===== src/rtl/instr_fetch_ctrl.sv =====
// Fetch sequencer for an 8K x 32 synchronous-read instruction ROM: owns the PC, tracks the
// single in-flight read, buffers returned words and hands {pc, instr} to decode over valid/ready.
module instr_fetch_ctrl #(
  parameter logic [31:0] RESET_PC   = 32'h0000_0000,
  parameter int          FIFO_DEPTH = 2
) (
  input  logic        i_clk,
  input  logic        i_rst_n,
  input  logic        i_en,
  input  logic        i_redirect,
  input  logic [31:0] i_redirect_pc,
  output logic [12:0] o_imem_addr,
  input  logic [31:0] i_imem_rd,
  output logic        o_valid,
  input  logic        i_ready,
  output logic [31:0] o_pc,
  output logic [31:0] o_instr,
  output logic [31:0] o_fetch_cnt
);

  localparam int PW = (FIFO_DEPTH > 2) ? 2 : 1;
  localparam int OW = $clog2(FIFO_DEPTH + 1);

  typedef enum logic {IDLE, RUN} state_t;

  state_t        state;
  logic [31:0]   fetch_pc;
  logic [31:0]   inflight_pc;
  logic          inflight;
  logic [31:0]   fetch_cnt;
  logic [31:0]   pc_mem    [FIFO_DEPTH];
  logic [31:0]   instr_mem [FIFO_DEPTH];
  logic [PW-1:0] rd_ptr;
  logic [PW-1:0] wr_ptr;
  logic [OW-1:0] occ;

  logic          pop;
  logic          push;
  logic          issue;
  logic [OW:0]   credit;
  logic [31:0]   pc_next;

  function automatic logic [PW-1:0] ptr_inc(input logic [PW-1:0] p);
    return (p == PW'(FIFO_DEPTH - 1)) ? '0 : p + PW'(1);
  endfunction

  assign o_valid     = (occ != '0);
  assign o_pc        = pc_mem[rd_ptr];
  assign o_instr     = instr_mem[rd_ptr];
  assign o_fetch_cnt = fetch_cnt;

  assign pop     = o_valid & i_ready;
  assign push    = inflight;
  assign pc_next = fetch_pc + 32'd4;

  // Credit counts buffered words plus the one in flight, less the word leaving this cycle,
  // so a returning word can always be pushed.
  assign credit = {1'b0, occ} + (OW+1)'(inflight) - (OW+1)'(pop);
  assign issue  = (state == RUN) & i_en & ~i_redirect & (credit < (OW+1)'(FIFO_DEPTH));

  always_ff @(posedge i_clk or negedge i_rst_n) begin
    if (!i_rst_n) begin
      state       <= IDLE;
      fetch_pc    <= RESET_PC;
      o_imem_addr <= RESET_PC[14:2];
      inflight    <= 1'b0;
      inflight_pc <= '0;
      fetch_cnt   <= '0;
      rd_ptr      <= '0;
      wr_ptr      <= '0;
      occ         <= '0;
      for (int i = 0; i < FIFO_DEPTH; i++) begin
        pc_mem[i]    <= '0;
        instr_mem[i] <= '0;
      end
    end else begin
      state <= i_en ? RUN : IDLE;
      if (pop) fetch_cnt <= fetch_cnt + 32'd1;

      if (i_redirect) begin
        // Wrong-path words, buffered or returning, are dropped.
        fetch_pc    <= {i_redirect_pc[31:2], 2'b00};
        o_imem_addr <= i_redirect_pc[14:2];
        inflight    <= 1'b0;
        rd_ptr      <= '0;
        wr_ptr      <= '0;
        occ         <= '0;
      end else begin
        inflight <= issue;
        if (issue) begin
          inflight_pc <= fetch_pc;
          fetch_pc    <= pc_next;
          o_imem_addr <= pc_next[14:2];
        end
        if (push) begin
          pc_mem[wr_ptr]    <= inflight_pc;
          instr_mem[wr_ptr] <= i_imem_rd;
          wr_ptr            <= ptr_inc(wr_ptr);
        end
        if (pop) rd_ptr <= ptr_inc(rd_ptr);
        occ <= occ + OW'(push) - OW'(pop);
      end
    end
  end

endmodule


===== config.mk =====
export PLATFORM = asap7
export DESIGN_NAME = instr_fetch_ctrl
export DESIGN_NICKNAME = d
export VERILOG_FILES = /design/src/rtl/instr_fetch_ctrl.sv
export SDC_FILE = /design/constraint.sdc
export NUM_CORES = 1
export LEC_CHECK = 0
export BUFFER_PORTS_ARGS = -buffer_cell BUFx2_ASAP7_75t_R
export CORE_ASPECT_RATIO = 0.6
export CORE_MARGIN = 0.5
export CORE_UTILIZATION = 35
export CORNER = WC
export CTS_BUF_LIST = BUFx4_ASAP7_75t_R
export DETAILED_ROUTE_END_ITERATION = 6
export GPL_ROUTABILITY_DRIVEN = 0
export MAX_ROUTING_LAYER = M5
export PLACE_DENSITY = 0.56
export REMOVE_ABC_BUFFERS = 1
export SKIP_CTS_REPAIR_TIMING = 1
export SYNTH_ARGS = -nofsm -noshare
export SYNTH_HDL_FRONTEND = slang
export SYNTH_SLANG_ARGS = --single-unit

===== constraint.sdc =====
# times in ps, capacitances in fF
create_clock -name i_clk -period 820 [get_ports i_clk]
set_input_delay 246 -clock i_clk [delete_from_list [all_inputs] [get_ports i_clk]]
set_output_delay 246 -clock i_clk [all_outputs]
set_load 10 [all_outputs]

===== asap7_excerpts/config.mk =====
# Excerpt of asap7/config.mk
# A value set with ?= is a default, which the design's own settings replace.
export DONT_USE_CELLS          = *x1p*_ASAP7* *xp*_ASAP7*
export DONT_USE_CELLS          += SDF* ICG*
export IO_PLACER_H             ?= M4
export IO_PLACER_V             ?= M5
export PLACE_DENSITY ?= 0.60
export MIN_ROUTING_LAYER       ?= M2
export MIN_CLK_ROUTING_LAYER   ?= M4
export MAX_ROUTING_LAYER       ?= M7

===== asap7_excerpts/tech.lef =====
# Excerpt of asap7/lef/asap7_tech_1x_201209.lef
LAYER M2
  TYPE ROUTING ;
  DIRECTION HORIZONTAL ;
  WIDTH 0.018 ;
  PITCH 0.045 0.036 ;
END M2
LAYER M3
  TYPE ROUTING ;
  DIRECTION VERTICAL ;
  PITCH 0.036 ;
  WIDTH 0.018 ;
END M3
LAYER M4
  TYPE ROUTING ;
  DIRECTION HORIZONTAL ;
  PITCH 0.048 ;
  WIDTH 0.024 ;
END M4
LAYER M5
  TYPE ROUTING ;
  DIRECTION VERTICAL ;
  PITCH 0.048 ;
  WIDTH 0.024 ;
END M5
LAYER M6
  TYPE ROUTING ;
  DIRECTION HORIZONTAL ;
  PITCH 0.064 ;
  WIDTH 0.032 ;
END M6
LAYER M7
  TYPE ROUTING ;
  DIRECTION VERTICAL ;
  PITCH 0.064 ;
  WIDTH 0.032 ;
  TYPE ROUTING ;
  DIRECTION VERTICAL ;
END M7
# Excerpt of asap7/lef/asap7sc7p5t_28_R_1x_220121a.lef
SITE asap7sc7p5t
  CLASS CORE ;
  SIZE 0.054 BY 0.270 ;
END asap7sc7p5t

===== asap7_excerpts/setRC.tcl =====
# Excerpt of asap7/setRC.tcl
# Resistance in kohm and capacitance in fF, per um of wire. Final timing uses extracted values instead.
set_layer_rc -layer M2 -resistance 4.62311E-02 -capacitance 1.84542E-01
set_layer_rc -layer M3 -resistance 3.63251E-02 -capacitance 1.53955E-01
set_layer_rc -layer M4 -resistance 2.03083E-02 -capacitance 1.89434E-01
set_layer_rc -layer M5 -resistance 1.93005E-02 -capacitance 1.71593E-01
set_layer_rc -layer M6 -resistance 1.18619E-02 -capacitance 1.76146E-01
set_layer_rc -layer M7 -resistance 1.25311E-02 -capacitance 1.47030E-01
set_wire_rc -signal -resistance 3.23151E-02 -capacitance 1.73323E-01
set_wire_rc -clock -resistance 5.13971E-02 -capacitance 1.44549E-01

===== asap7_excerpts/cells.lib =====
/* Parts of the Liberty data used for synthesis and timing (excerpt, values as in the source).
   Cells: for some kinds of gate, the type with the most instances after synthesis (run 1). It also
   covers part of the worst setup path after layout (run 1). Delay tables are given for some arcs of
   that path, cut to the rows and columns near its slews and loads. Of an arc's conditions, only
   those that set its delay on the path are kept. Units and nominal conditions, the same in each
   file, are given once. Everything else is left out. */
/* asap7/lib/NLDM/asap7sc7p5t_INVBUF_RVT_SS_nldm_220122.lib.gz */
library (asap7sc7p5t_INVBUF_RVT_SS_nldm_211120) {
  delay_model : table_lookup;
  capacitive_load_unit (1,ff);
  leakage_power_unit : "1pW";
  time_unit : "1ps";
  voltage_unit : "1V";
  nom_temperature : 100;
  nom_voltage : 0.63;
  operating_conditions (PVT_0P63V_100C) {
    process : 1;
    temperature : 100;
    voltage : 0.63;
  }
  lu_table_template (delay_template_7x7_x1) {
    variable_1 : input_net_transition;
    variable_2 : total_output_net_capacitance;
  }
  cell (BUFx2_ASAP7_75t_R) {
    area : 0.0729;
    pin (Y) {
      direction : output;
      function : "A";
      max_capacitance : 92.16;
      timing () {
        related_pin : "A";
        timing_sense : positive_unate;
        timing_type : combinational;
        cell_rise (delay_template_7x7_x1) {
          index_1 ("10, 20, 40");
          index_2 ("5.76, 11.52");
          values ( \
            "41.1868, 59.9505", \
            "44.8399, 63.53", \
            "51.6744, 70.2806" \
          );
        }
      }
    }
    pin (A) {
      direction : input;
      capacitance : 0.5065;
      rise_capacitance : 0.5065;
      fall_capacitance : 0.506375;
    }
  }
  cell (BUFx6f_ASAP7_75t_R) {
    area : 0.1458;
    pin (Y) {
      direction : output;
      function : "A";
      max_capacitance : 184.32;
      timing () {
        related_pin : "A";
        timing_sense : positive_unate;
        timing_type : combinational;
        cell_fall (delay_template_7x7_x1) {
          index_1 ("40, 80");
          index_2 ("23.04, 46.08, 92.16");
          values ( \
            "54.6717, 73.7153, 111.175", \
            "65.6246, 84.6795, 122.125" \
          );
        }
      }
    }
    pin (A) {
      direction : input;
      capacitance : 1.11924;
      rise_capacitance : 1.11924;
      fall_capacitance : 1.11802;
    }
  }
  cell (INVx1_ASAP7_75t_R) {
    area : 0.04374;
    leakage_power () {
      value : 707.158;
    }
    pin (Y) {
      direction : output;
      function : "!A";
      max_capacitance : 46.08;
    }
    pin (A) {
      direction : input;
      capacitance : 0.578766;
      rise_capacitance : 0.578766;
      fall_capacitance : 0.578112;
    }
  }
}
/* asap7/lib/NLDM/asap7sc7p5t_OA_RVT_SS_nldm_211120.lib.gz */
library (asap7sc7p5t_OA_RVT_SS_nldm_211120) {
  lu_table_template (delay_template_7x7_x1) {
    variable_1 : input_net_transition;
    variable_2 : total_output_net_capacitance;
  }
  cell (OA21x2_ASAP7_75t_R) {
    area : 0.10206;
    leakage_power () {
      value : 2495.68;
    }
    pin (Y) {
      direction : output;
      function : "(A1 * B) + (A2 * B)";
      max_capacitance : 92.16;
      timing () {
        related_pin : "B";
        timing_sense : positive_unate;
        timing_type : combinational;
        when : "(A1 * !A2)";
        cell_rise (delay_template_7x7_x1) {
          index_1 ("40, 80");
          index_2 ("1.44, 2.88");
          values ( \
            "40.1875, 45.9779", \
            "48.4416, 54.4008" \
          );
        }
      }
    }
    pin (A1) {
      direction : input;
      capacitance : 0.513005;
      rise_capacitance : 0.508331;
      fall_capacitance : 0.513005;
    }
    pin (A2) {
      direction : input;
      capacitance : 0.542924;
      rise_capacitance : 0.542924;
      fall_capacitance : 0.542145;
    }
    pin (B) {
      direction : input;
      capacitance : 0.531608;
      rise_capacitance : 0.531608;
      fall_capacitance : 0.525547;
    }
  }
}
/* asap7/lib/NLDM/asap7sc7p5t_SEQ_RVT_SS_nldm_220123.lib */
library (asap7sc7p5t_SEQ_RVT_SS_nldm_220123) {
  lu_table_template (delay_template_7x7) {
    variable_1 : input_net_transition;
    variable_2 : total_output_net_capacitance;
  }
  cell (DFFASRHQNx1_ASAP7_75t_R) {
    area : 0.37908;
    leakage_power () {
      value : 4004.39;
    }
    pin (QN) {
      direction : output;
      function : "IQN";
      max_capacitance : 46.08;
      timing () {
        related_pin : "CLK";
        timing_sense : non_unate;
        timing_type : rising_edge;
        cell_fall (delay_template_7x7) {
          index_1 ("10, 20, 40, 80");
          index_2 ("1.44, 2.88, 5.76, 11.52");
          values ( \
            "91.5516, 105.75, 126.286, 158.988", \
            "95.2297, 109.433, 129.978, 162.66", \
            "102.134, 116.347, 136.878, 169.595", \
            "113.186, 127.4, 147.952, 180.674" \
          );
        }
      }
    }
    pin (CLK) {
      direction : input;
      capacitance : 0.433982;
      rise_capacitance : 0.433982;
      fall_capacitance : 0.433396;
    }
    pin (D) {
      direction : input;
      capacitance : 0.527811;
      rise_capacitance : 0.527811;
      fall_capacitance : 0.521693;
    }
    pin (RESETN) {
      direction : input;
      capacitance : 0.704025;
      rise_capacitance : 0.704025;
      fall_capacitance : 0.701066;
    }
    pin (SETN) {
      direction : input;
      capacitance : 1.02641;
      rise_capacitance : 1.02641;
      fall_capacitance : 1.0259;
    }
    ff (IQN,IQNN) {
      clear : "!SETN";
      clocked_on : "CLK";
      next_state : "!D";
      preset : "!RESETN";
    }
  }
}
/* asap7/lib/NLDM/asap7sc7p5t_SIMPLE_RVT_SS_nldm_211120.lib.gz */
library (asap7sc7p5t_SIMPLE_RVT_SS_nldm_211120) {
  lu_table_template (delay_template_7x7_x1) {
    variable_1 : input_net_transition;
    variable_2 : total_output_net_capacitance;
  }
  cell (NAND2x1_ASAP7_75t_R) {
    area : 0.08748;
    pin (Y) {
      direction : output;
      function : "(!A) + (!B)";
      max_capacitance : 46.08;
      timing () {
        related_pin : "A";
        timing_sense : negative_unate;
        timing_type : combinational;
        cell_rise (delay_template_7x7_x1) {
          index_1 ("160, 320");
          index_2 ("0.72, 1.44, 2.88");
          values ( \
            "49.6106, 59.9014, 76.6312", \
            "67.8863, 81.7722, 104.887" \
          );
        }
      }
    }
    pin (A) {
      direction : input;
      capacitance : 0.924899;
      rise_capacitance : 0.924899;
      fall_capacitance : 0.89242;
    }
    pin (B) {
      direction : input;
      capacitance : 0.924444;
      rise_capacitance : 0.924352;
      fall_capacitance : 0.924444;
    }
  }
}

# Word-level counts from Yosys, hierarchy flattened
# Cells that the tools add are included.
# W data, S select, Z words.
[word_totals] input_bits=69 register_bits=243 output_inout_bits=110
[op_classes] mux=23 bitwise_logic=7 reduce_logical=7 n_addsub=8 order_cmp=4
[op_table] operator="$mux W32" n=9
[op_table] operator="$bwmux W64" n=2
[op_table] operator="$add A32 B1 Y32 const B" n=1
[op_table] operator="$add A32 B3 Y32 const B" n=1
[op_table] operator="$demux W32 S1" n=1
[op_table] operator="$mux W13" n=2
[op_table] operator="$mux W1" n=8
[op_table] operator="$reduce_bool A2 Y1" n=4
[op_table] operator="$and A1 B1 Y1" n=4
[op_table] operator="$ge A2 B2 Y1 const B" n=2
[op_table] operator="$not A1 Y2" n=2
[op_table] operator="$reduce_and A2 Y1" n=2
[op_table] operator="$add A2 B1 Y3" n=1
[op_table] operator="$lt A3 B2 Y1 const B" n=1
[op_table] operator="$sub A3 B1 Y3" n=1
[op_table] operator="$add A1 B1 Y1 const B" n=2
[op_table] operator="$add A2 B1 Y2" n=1
[op_table] operator="$lt A2 B1 Y1 const B" n=1
[op_table] operator="$mux W2" n=1
[op_table] operator="$sub A2 B1 Y2" n=1
[op_table] operator="$logic_and A1 B1 Y1" n=1
[op_table] operator="$not A1 Y1" n=1

# Logic depth before layout (Yosys ltp)
# Gate-level depths: netlist (run 1).
[logic_depth] ltp_word=7 depth_mapped=10 mapped_depth_nobuf=6

# Worst setup path after synthesis (run 1)
# Ideal clock, no wire load.
[synth_timing] kind="input-to-reg" from="in i_ready" to="reg fetch_cnt[24], in the netlist o_fetch_cnt[24]" cell_stages=8 required_time_ps=778.0 path_buffers=3 setup_time_ps=42.0 slack_ps=194.0 arrival_ps=584.0 cell_sequence="BUFx6f INVx1 OR5x1 BUFx6f OR5x1 BUFx6f OR4x1 XNOR2x1"
[synth_between] elab_chain_cells=1
[synth_rtl] item="from (decl)" line_no="15" rtl="input logic i_ready,"
[synth_rtl] item="$and A1 B1 Y1" line_no="52" rtl="assign pop = o_valid & i_ready;"
[synth_rtl] item="to (signal assigned)" line_no="78" rtl="if (pop) fetch_cnt <= fetch_cnt + 32'd1;"
[synth_rtl] item="to (decl)" line_no="30" rtl="logic [31:0] fetch_cnt;"
# No other way between the ends.
# A chain may end at the register's enable or synchronous reset.

# Worst setup path after layout (run 1)
[layout_timing] from="reg rd_ptr" to="out o_instr[4]"
[layout_between] elab_chain_cells=4
[layout_rtl] item="from (decl)" line_no="33" rtl="logic [PW-1:0] rd_ptr;"
[layout_rtl] item="from (signal assigned)" line_no="100" rtl="if (pop) rd_ptr <= ptr_inc(rd_ptr);"
[layout_rtl] item="$not A1 Y2 (implied by the code)" line_no="49" rtl="assign o_instr = instr_mem[rd_ptr];"
[layout_rtl] item="$mux W32 (implied by the code) (3 in a row)" line_no="49"
[layout_rtl] item="to (decl)" line_no="17" rtl="output logic [31:0] o_instr,"
# No other way between the ends. The select of a mux whose other input is x is not followed.

# Use of the excerpt's cells after synthesis (run 1)
[synth_cell_usage] lib_cell="DFFASRHQNx1" n=222 total_area_um2=84.156
[synth_cell_usage] lib_cell="INVx1" n=137 total_area_um2=5.992
[synth_cell_usage] lib_cell="OA21x2" n=123 total_area_um2=12.553
[synth_cell_usage] lib_cell="NAND2x1" n=117 total_area_um2=10.235
[synth_cell_usage] lib_cell="BUFx2" n=75 total_area_um2=5.468
[synth_cell_usage] lib_cell="BUFx6f" n=4 total_area_um2=0.583
[synth_cell_usage] lib_cell="types not in the excerpt (29)" n=439 total_area_um2=44.906
[synth_cell_usage] lib_cell="total" n=1117 total_area_um2=163.894

# Slew, load and delay along the final worst setup path (run 1)
# With extracted wires. A load is pins plus wire; the timer also models wire resistance, so a delay can differ from the table's value at that load.
[layout_launch] kind="reg-to-output" launch_clock_arrival_ps=138.2
[layout_arcs] lib_cell="DFFASRHQNx1" arc="CLK to QN" edge_in_out="rise to fall" input_wire_delay_ps=0.0 in_slew_ps=26.0 output_load_fF=3.25 cell_delay_ps=114.0 t_out_ps=252.2
[layout_arcs] lib_cell="BUFx6f" arc="A to Y" edge_in_out="fall to fall" input_wire_delay_ps=0.5 in_slew_ps=64.5 output_load_fF=55.51 cell_delay_ps=65.0 t_out_ps=317.7
[layout_arcs] lib_cell="NAND2x1" arc="A to Y" edge_in_out="fall to rise" input_wire_delay_ps=52.0 in_slew_ps=190.9 output_load_fF=0.60 cell_delay_ps=51.3 t_out_ps=421.0
[layout_arcs] lib_cell="OA21x2" arc="B to Y" edge_in_out="rise to rise" input_wire_delay_ps=0.0 in_slew_ps=55.3 output_load_fF=0.99 cell_delay_ps=41.5 t_out_ps=462.5
[layout_arcs] lib_cell="BUFx2" arc="A to Y" edge_in_out="rise to rise" input_wire_delay_ps=0.2 in_slew_ps=23.0 output_load_fF=10.14 cell_delay_ps=59.7 t_out_ps=522.3
[layout_path_end] arrival_ps=523.0 required_time_ps=574.0 slack_ps=51.0

==> results by group, run 1 <==
Clock tree
  • CTS Buffer Depth: 3
  • TritonCTS clock tree: built
  • Clock Latency Late Sink: 140 ps
  • H-tree levels: 2
  • Num CTS Buffers: 40
  • Clock transition at path regs: 26 ps
  • Clock sinks: approximately 220
  • Root Driver: BUFx4

Final layout
  • Fin nets: 1564
  • Area Growth Syn to Fin: 17.78%
  • Layout cell share with drive strength beyond 1: 32.67%
  • FF/Latch Area: 84.16 um^2
  • Footprint of the multi-input gates: around 67 um^2
  • Post-route insts no fill: 1668
  • FILL cells: 2367
  • Ant diodes: 0

Route
  • M2 WL: 1544 um
  • Drt first-iter violations: ~280
  • Final wirelength: 3540 um
  • Vias per cell: 6.788
  • DRT antenna net count: 0
  • M4 WL: 295 um
  • Routed via count: 11320
  • Residual DRC count: 0
  • WL M3: around 1600 um
  • DR pass1 iterations: 4
  • Routed len/inst: around 2.1 um

STA
  • Final setup vio count: 0
  • Skew final: 10.29 ps
  • Final worst-path cycle share: between 90% and 100%
  • RSZ-0062 raised after global routing: false
  • Final Hold Fails: 0
  • Slew Viols, Final: 0
  • Slew @ Worst Pin: between 200 and 250 ps
  • Slew headroom: 26.33%
  • Max Clk Rate: 1300 MHz
  • Post-route minimum period: 769.0 ps

Worst setup path
  • Critical-path cell list: BUFx6f -> NAND2x1 -> OA21x2 -> BUFx2
  • Max incr delay on CP: 114 ps
  • Worst EP required: 574 ps
  • Crit. End Element: output port
  • CP max-delay cell: DFFASRHQNx1
  • CP max FO: 64
  • CP delay by family, top: buffers and inverters
  • Critical path arrival: roughly 520 ps
  • CP startpoint kind: flop
  • Crit Path Class: reg2out
  • Buf/Inv on CP: 2

Power and ir drop
  • LEAKAGE: 1.732 uW
  • Worst VDD drop: 1.279 mV
  • Pwr Density: slightly below 4000 mW/mm^2
  • Total Power: 767.3 uW

Place
  • Placed cell count: 1606
  • I/O Buffers: 174
  • HPWL Detailed: ~2400 um

Floorplanning
  • Initial core utilization: between 30% and 40%
  • Die W: between 20 and 30 um
  • Die footprint: 514.0 um^2
  • Die height: 17.76 um
  • I/O Pins: 179
  • Site Rows: 61
  • Core ar.: between 400 and 500 um^2

Logic synthesis
  • Compound-Gate Fraction of Synth Area: 18.55%
  • Yosys reg bits: approximately 220
  • Largest family of logic cells by synthesized area: simple AND/OR/NAND/NOR gates
  • Synth top area share: between 50% and 60%
  • Top post-synthesis cells by area: DFFASRHQNx1, OA21x2, NAND2x1, AO21x1, AND2x2
  • Synthesized area: 163.9 um^2
  • XOR/XNOR share of the synthesized area: 3.363%
  • Area leader, netlist: DFFASRHQNx1
  • Simple logic cell fraction of the synthesized area: 19.09%
  • Adder-cell area share of the yosys netlist: 0%
  • Avg Inst Size Synth: 0.1467 um^2
  • Synth Instances: 1117
  • Register area share after synthesis: 51.35%
  • Unique cell type count in the Yosys netlist: 35
  • Synth warn: 1

Hold path
  • Hold crit path type: reg2reg

Global route
  • Number of global-route vias before repair: 10290
  • Grt ovf: 0
  • Overall routing resource usage: 10.85%
  • First-pass GRT wire length: 5483 um
  • Largest net degree at the start of global routing: 79

Job
  • Max Cap Viol: 0

Status
  • Status: finished clean
## synthesized netlist by cell type, drive strengths merged
master       n
XNOR2       31
AO32        10
OR2          8
XOR2         3
AND4         3
AOI21       38
OA21       123
AOI211       2
AO22         3
OR3         35
TIEHI        1
BUF         83
OR4         23
OAI22        2
OR5         10
NOR2        55
NOR3         4
INV        138
OA211        2
AO221       15
TIELO        1
AND2        70
AO21        95
OAI21        4
NAND2      118
DFFASRHQN  222
AND5         4
AND3        14
## per-layer routing
metal / part of all wire, % / GRT usage [%] / up-vias
M6: 0 / - / 0
M5: 4.0 / 2.213 / 0
M7: 0 / - / -
M1: - / - / 4175
M4: 8.3 / 2.547 / 179
M3: 44 / 15.12 / 590
M2: 44 / 21.42 / 6379
## placed cells by master (no fill, tap or decap), types with 23 or more instances in the layout
| cell type | count |
|---|---|
| XNOR2x2 | 27 |
| NOR2x1 | 55 |
| TIEHIx1 | 222 |
| AND2x2 | 69 |
| AOI21x1 | 38 |
| AO21x1 | 95 |
| BUFx2 | 179 |
| OR3x1 | 35 |
| OA21x2 | 123 |
| OR4x1 | 23 |
| INVx1 | 137 |
| NAND2x1 | 117 |
| BUFx4 | 57 |
| DFFASRHQNx1 | 222 |
## worst paths after layout
check	startpoint	to	slack [ps]	depth (start not counted)
max	rd_ptr	o_instr[4]	51	4
min	pc_mem[54]	pc_mem[54]	84	1
max reg2reg	occ[0]	o_fetch_cnt[26]	255	5
min reg2reg	pc_mem[54]	pc_mem[54]	84	1
max in group asynchronous	i_rst_n	pc_mem[8]	522	2
min in group asynchronous	i_rst_n	o_fetch_cnt[31]	117	1
## cells by family (layout without fill, tap and decap cells)
logic type | Yosys count | count (layout)
AO/OA/AOI/OAI | 294 | 294
XOR/XNOR | 34 | 34
flip-flops | 222 | 222
AND/OR/NAND/NOR | 344 | 344
buffers and inverters | 221 | 397
other | 2 | 224
## final cells by class
cell class	instances	share of cell area [%]
inverters	138	3.134
tie cells	224	5.076
well taps	153	2.311
clock buffers	57	3.014
clock inverters	5	0.1511
multi-input cells	672	34.81
flip-flops and latches	222	43.60
repair buffers	197	7.908
## flip-flops by register name (all words and copies together) (netlist names)
name	cells
instr_mem	64
inflight	1
inflight_pc	30
pc_mem	60
o_fetch_cnt	32
o_imem_addr	12
state	1
rd_ptr	1
fetch_pc	18
wr_ptr	1
occ	2
## per-stage QoR
| step | setup WS [ps] | setup TNS (ps) | cell area, um^2 | util (%) | hold slack (ps) |
|---|---|---|---|---|---|
| detailed placement | 77.41 | 0 | 186.9 | 40.73 | 85.17 |
| finish | 50.97 | 0 | 193.0 | 42.06 | 84.04 |
| global placement | 83.12 | 0 | 186.9 | 40.73 | 84.61 |
| CTS | 51.80 | 0 | 193.0 | 42.06 | 85.06 |
| floorplan | -326.0 | -26417 | 167.2 | - | 81.84 |
| global route | 32.44 | 0 | 193.0 | 42.06 | 87.60 |
## power by group
group	internal (uW)	switching, uW	total [uW]
registers	271	35.9	307
logic	102	169	272
clock network	97.5	90.3	188
(Power assumes the default switching activity.)
==> run 2, diff against run 1 <==
Settings changed: CELL_PAD_IN_SITES_DETAIL_PLACEMENT set to 1, CELL_PAD_IN_SITES_GLOBAL_PLACEMENT set to 1, PLACE_DENSITY 0.56 to 0.66.
==> run 2 against run 1 <==
- count of clock-buffer cells in the layout grew 3
- maximum frequency shrank 1.0%
- sequential power is essentially flat
- critical path type unchanged
- largest power group unchanged
==> results by group, run 2 (synthesis results as in run 1) <==
Clock tree
  • Clock Latency Late Sink: 137 ps (-3 ps)
  • H-tree levels: 2 (unchanged)
  • CTS Buffer Depth: 3 (unchanged)
  • Clock sinks: 222 (unchanged)
  • Num CTS Buffers: 40 (unchanged)
  • Clock transition at path regs: 27 ps (about the same)
  • Root Driver: BUFx4
  • TritonCTS clock tree: built

Final layout
  • FILL cells: 2871 (+21%)
  • Fin nets: 1563 (-0.064%)
  • Area Growth Syn to Fin: 17.53%
  • Ant diodes: 0 (unchanged)
  • Layout cell share with drive strength beyond 1: 32.63% (-0.044 points)
  • Commonest non-fill, non-tap cells in the layout: DFFASRHQNx1, TIEHIx1, BUFx2
  • Max reg flops: 64 (unchanged)
  • Biggest register: instr_mem

Route
  • DR pass1 iterations: 4 (unchanged)
  • Routed via count: 11310 (-0.12%)
  • Vias per cell: 6.784 (about the same)
  • Residual DRC count: 0 (unchanged)
  • Drt first-iter violations: 231 (-18%)
  • DRT antenna net count: 0 (unchanged)
  • Final wirelength: 3669 um (+3.6%)
  • Routed len/inst: 2.201 um (+3.7%)

Worst setup path
  • CP max FO: 53 (-17%)
  • Max incr delay on CP: 121 ps (+7 ps)
  • Critical path arrival: 531 ps (+8 ps)
  • Crit. End Element: output port
  • CP delay by family, top: buffers and inverters
  • CP max-delay cell: DFFASRHQNx1
  • Crit Path Class: reg2out
  • CP startpoint kind: flop
  • Buf/Inv on CP: 2 (unchanged)
  • Critical-path cell list: BUFx5 -> NAND2x1 -> OA21x2 -> BUFx2
  • Worst EP required: 574 ps (about the same)

STA
  • Hold WS: 84.20 ps (+0.1598 ps)
  • Final worst-path cycle share: 94.76% (+0.98 points)
  • Skew final: 10.08 ps (-0.2156 ps)
  • Worst Slack Setup Final: 42.93 ps (-8.033 ps)
  • Final setup vio count: 0 (unchanged)
  • Final Hold Fails: 0 (unchanged)
  • Post-route minimum period: 777.1 ps (+8.033 ps)
  • Slew headroom: 21.67% (-4.7 points)
  • Max Clk Rate: 1287 MHz (-1.0%)
  • Slew @ Worst Pin: 250.6 ps (+14.91 ps)
  • Slew Viols, Final: 0 (unchanged)
  • RSZ-0062 raised after global routing: false

Place
  • HPWL Detailed: 2497 um (+4.1%)
  • Place WS: 118.1 ps (+40.70 ps)
  • I/O Buffers: 174 (unchanged)

Global route
  • Grt ovf: 0 (unchanged)
  • First-pass GRT wire length: 5676 um (+3.5%)
  • Overall routing resource usage: 11.20% (+0.35 points)
  • Number of global-route vias before repair: 10680 (+3.8%)
  • Largest net degree at the start of global routing: 69 (-13%)

Floorplanning
  • Die W: 28.94 um (unchanged)
  • I/O Pins: 179 (unchanged)
  • Die footprint: 514.0 um^2 (unchanged)
  • Site Rows: 61 (unchanged)
  • Core ar.: 458.9 um^2 (unchanged)
  • Initial core utilization: 35.71% (unchanged)
  • Die height: 17.76 um (unchanged)

Power and ir drop
  • Total Power: 770.9 uW (+0.47%)
  • Worst VDD drop: 1.272 mV (-0.51%)
  • Pwr Density: 4002 mW/mm^2 (+0.68%)
  • LEAKAGE: 1.705 uW (-1.5%)

Hold path
  • Hold crit path type: reg2reg

Status
  • Status: finished clean

Job
  • Max Cap Viol: 0 (unchanged)
[run 2: cell types whose count changed in the layout (fill, tap and decap cells not counted)]
cell and delta:
BUFx5 +2, INVx2 -3, BUFx4 +3, BUFx2 +3, BUFx3 +2, BUFx6f -8
[run 2: metrics by stage]
| step | cell area [um^2] | util (%) | TNS, ps | std cells |
|---|---|---|---|---|
| 4_1_cts | 192.6 | 41.97 | 0 | 1667 |
| 6_report | 192.6 | 41.97 | 0 | 1667 |
| 2_1_floorplan | 167.2 | - | -26417 | 1256 |
| 3_5_place_dp | 186.4 | 40.62 | 0 | 1605 |
| 3_3_place_gp | 186.4 | 40.62 | 0 | 1605 |
| 5_1_grt | 192.6 | 41.97 | 0 | 1667 |
[run 2: power by group]
part / switching, uW / internal (uW)
combinational: 169 / 101
sequential: 36.0 / 271
clock: 89.9 / 102
total: 295 / 474
[run 2: layout make-up]
| type | instances | area, um^2 | area share, % |
|---|---|---|---|
| clock buffers | 60 | 6.124 | 3.179 |
| multi-input cells | 672 | 67.20 | 34.88 |
| well taps | 153 | 4.461 | 2.316 |
| tie cells | 224 | 9.798 | 5.086 |
| inverters | 138 | 6.051 | 3.141 |
| repair buffers | 196 | 14.73 | 7.645 |
| flip-flops and latches | 222 | 84.16 | 43.69 |
| clock inverters | 2 | 0.1166 | 0.06055 |
[run 2: path summary, 6_finish.rpt]
check	slack [ps]	end	cells after the start	start
min in group asynchronous	129	o_fetch_cnt[27]	1	i_rst_n
setup reg to reg	240	fetch_pc[19]	6	inflight
max in group asynchronous	507	pc_mem[26]	2	i_rst_n
hold reg to reg	84	pc_mem[40]	1	pc_mem[40]
hold / removal	84	pc_mem[40]	1	pc_mem[40]
setup / recovery	43	o_pc[16]	4	rd_ptr
[run 2: routing by layer]
| layer | part of all wire, % | up-vias | wire length [um] | global-route usage (%) |
|---|---|---|---|---|
| M1 | - | 4170 | - | - |
| M2 | 44 | 6441 | 1600 | 21.64 |
| M3 | 45 | 517 | 1646 | 15.96 |
| M4 | 7.5 | 181 | 277 | 2.691 |
| M5 | 4.0 | 0 | 145 | 2.236 |
| M6 | 0 | 0 | 0 | - |
| M7 | 0 | - | 0 | - |
==> run 3, diff against run 2 <==
Settings changed: ABC_AREA set to 1.
==> run 3 against run 2 <==
- worst hold slack better by 1.0 ps
- critical path depth up 1
- critical path type unchanged
- global-route usage up 0.16 points
- die area up 11%
- largest power group unchanged
- largest cell class is now multi-input gates
- via count up 11%
- wire length up 12%
- worst setup slack worse by 11 ps
- synthesized area up 11%
- flip-flop and latch count unchanged
- synthesized cell count up 19%
- maximum frequency down 1.4%
- clock power about the same
==> results by group, run 3 <==
Status
  • Status: finished clean

STA
  • Slew @ Worst Pin: 214.3 ps (-36.32 ps)
  • Slew Viols, Final: 0 (unchanged)
  • Max Clk Rate: 1269 MHz (-1.4%)
  • Final setup vio count: 0 (unchanged)
  • Hold WS: 85.24 ps (+1.040 ps)
  • Final worst-path cycle share: 96.08% (+1.3 points)
  • RSZ-0062 raised after global routing: false
  • Slew headroom: 33.02% (+11 points)
  • Post-route minimum period: 787.9 ps (+10.80 ps)
  • Final Hold Fails: 0 (unchanged)
  • Skew final: 9.099 ps (-0.9794 ps)

Hold path
  • Hold worst-path end: pc_mem[13]
  • Hold depth: 1 (unchanged)
  • Min-Delay Startpoint: pc_mem[13]
  • Hold crit path type: reg2reg

Floorplanning
  • I/O Pins: 179 (unchanged)
  • Site Rows: 65 (+6.6%)
  • Die W: 30.49 um (+5.4%)
  • Initial core utilization: 35.36% (-0.35 points)
  • Core ar.: 516.5 um^2 (+13%)
  • Die footprint: 570.0 um^2 (+11%)
  • Die height: 18.70 um (+5.3%)

Power and ir drop
  • Pwr Density: 3832 mW/mm^2 (-4.3%)
  • Worst VDD drop: 0.8031 mV (-37%)
  • LEAKAGE: 1.898 uW (+11%)

Route
  • Vias per cell: 6.656 (-1.9%)
  • Routed len/inst: 2.174 um (-1.2%)
  • Residual DRC count: 0 (unchanged)
  • Final wirelength: 4096 um (+12%)
  • DR pass1 iterations: 3 (-1)
  • DRT antenna net count: 0 (unchanged)
  • Routed via count: 12540 (+11%)
  • Drt first-iter violations: 290 (+26%)

Worst setup path
  • CP max FO: 34 (-36%)
  • R2R cell count: 7 (+1)
  • FF-to-FF End: inflight_pc[2]
  • Critical path launch point: rd_ptr
  • Worst EP required: 574 ps (about the same)
  • Critical path arrival: 542 ps (+11 ps)
  • Crit Path Class: reg2out
  • Reg2Reg Setup Slack: 287 ps (+47 ps)
  • CP startpoint kind: flop
  • Crit. End Element: output port
  • Critical R2R Launch: inflight

Global route
  • Overall routing resource usage: 11.36% (+0.16 points)
  • Number of global-route vias before repair: 12080 (+13%)
  • First-pass GRT wire length: 6376 um (+12%)
  • Largest net degree at the start of global routing: 69 (unchanged)
  • Grt ovf: 0 (unchanged)

Final layout
  • Fin nets: 1770 (+13%)
  • Area Growth Syn to Fin: 15.62%
  • Layout cell share with drive strength beyond 1: 22.89% (-9.7 points)
  • Max reg flops: 64 (unchanged)
  • Ant diodes: 0 (unchanged)
  • Commonest non-fill, non-tap cell in the layout: NOR2x1
  • Commonest non-fill, non-tap cells in the layout: NOR2x1, DFFASRHQNx1, TIEHIx1
  • Layout Utilization: 40.89% (-1.1 points)
  • FILL cells: 3298 (+15%)
  • Biggest register: instr_mem

Logic synthesis
  • Register area share after synthesis: 46.07% (-5.3 points)
  • Top post-synthesis cells by area: DFFASRHQNx1, NOR2x1, AO21x1, NAND2x1, AOI21x1
  • Synth top area share: 46.07% (-5.3 points)
  • Unique cell type count in the Yosys netlist: 29 (-17%)
  • Synth Instances: 1325 (+19%)
  • Area leader, netlist: DFFASRHQNx1
  • Leading register cell type out of synthesis: DFFASRHQNx1
  • Synthesized area: 182.7 um^2 (+11%)
  • Most frequent cell after synthesis: NOR2x1
  • Avg Inst Size Synth: 0.1379 um^2 (-6.0%)
  • Yosys reg bits: 222 (unchanged)
  • Synth warn: 1 (unchanged)
  • Asr flop ratio synth: 100.0% (unchanged)
  • Most frequent cells after synthesis: NOR2x1, DFFASRHQNx1, AO21x1

Clock tree
  • Clock transition at path regs: 26 ps (about the same)
  • TritonCTS clock tree: built
  • H-tree levels: 2 (unchanged)
  • Clock Latency Late Sink: 138 ps (+2 ps)
  • Root Driver: BUFx4
  • CTS Buffer Depth: 3 (unchanged)
  • Num CTS Buffers: 41 (+2.5%)
  • Clock sinks: 222 (unchanged)

Place
  • I/O Buffers: 174 (unchanged)
  • HPWL Detailed: 2816 um (+13%)

Job
  • Max Cap Viol: 0 (unchanged)
## run 3: critical path, cell delays in order (launching register included)
cell and delay (ps):
DFFASRHQNx1 114, INVx5 63, BUFx6f 71, NOR2x1 32, AO21x1 39, BUFx2 56
## run 3: cell type report
cell class	instances	area, um^2	area share [%]
Tie cell	224	9.798	4.639
Inverter	147	6.590	3.120
Tap cell	163	4.753	2.251
Sequential cell	222	84.16	39.85
Multi-Input combinational cell	873	85.00	40.25
Timing Repair Buffer	192	14.64	6.931
Clock buffer	59	6.022	2.851
Clock inverter	4	0.2333	0.1105
## run 3: worst max path at each step
stage,endpoint,slack (ps)
2_1_floorplan,pc_mem[34],-433
3_3_place_gp,o_imem_addr[1],151
3_5_place_dp,o_imem_addr[1],145
4_1_cts,o_instr[30],23
5_1_grt,o_instr[30],4
6_report,o_instr[30],32
## run 3: metal layers
layer | GRT usage [%] | up-vias | routed length (um)
M1 | - | 4696 | -
M2 | 22.98 | 7114 | 1886
M4 | 2.157 | 185 | 281
M7 | - | - | 0
M5 | 2.067 | 0 | 153
M3 | 15.81 | 544 | 1774
M6 | - | 0 | 0
## run 3: power by group
group	leakage [uW]	internal [uW]	switching, uW
clock network	0.100	101	91.5
logic	1.26	103	199
registers	0.535	272	40.9
total	1.90	476	331
## run 3: kinds of logic after synthesis
kind of cell | Yosys count | share of synthesized area (%)
xor+xnor | 37 | 3.249
simple gates | 541 | 27.27
buf+inv | 228 | 7.344
other cells | 2 | 0.04789
flops | 222 | 46.07
compound gates | 295 | 16.02
## run 3: metrics by stage
step                      setup slack [ps]  total power (uW)  TNS (ps)  instances  area [um^2]
after global routing                 4.481             841.8         0       1884        211.2
final                                32.14             809.3         0       1884        211.2
after floorplan                     -432.8             565.3    -48953       1466        185.5
after global placement               151.0             620.7         0       1821        204.9
after detailed placement             144.9             623.4         0       1821        204.9
after CTS                            23.01             817.0         0       1884        211.2
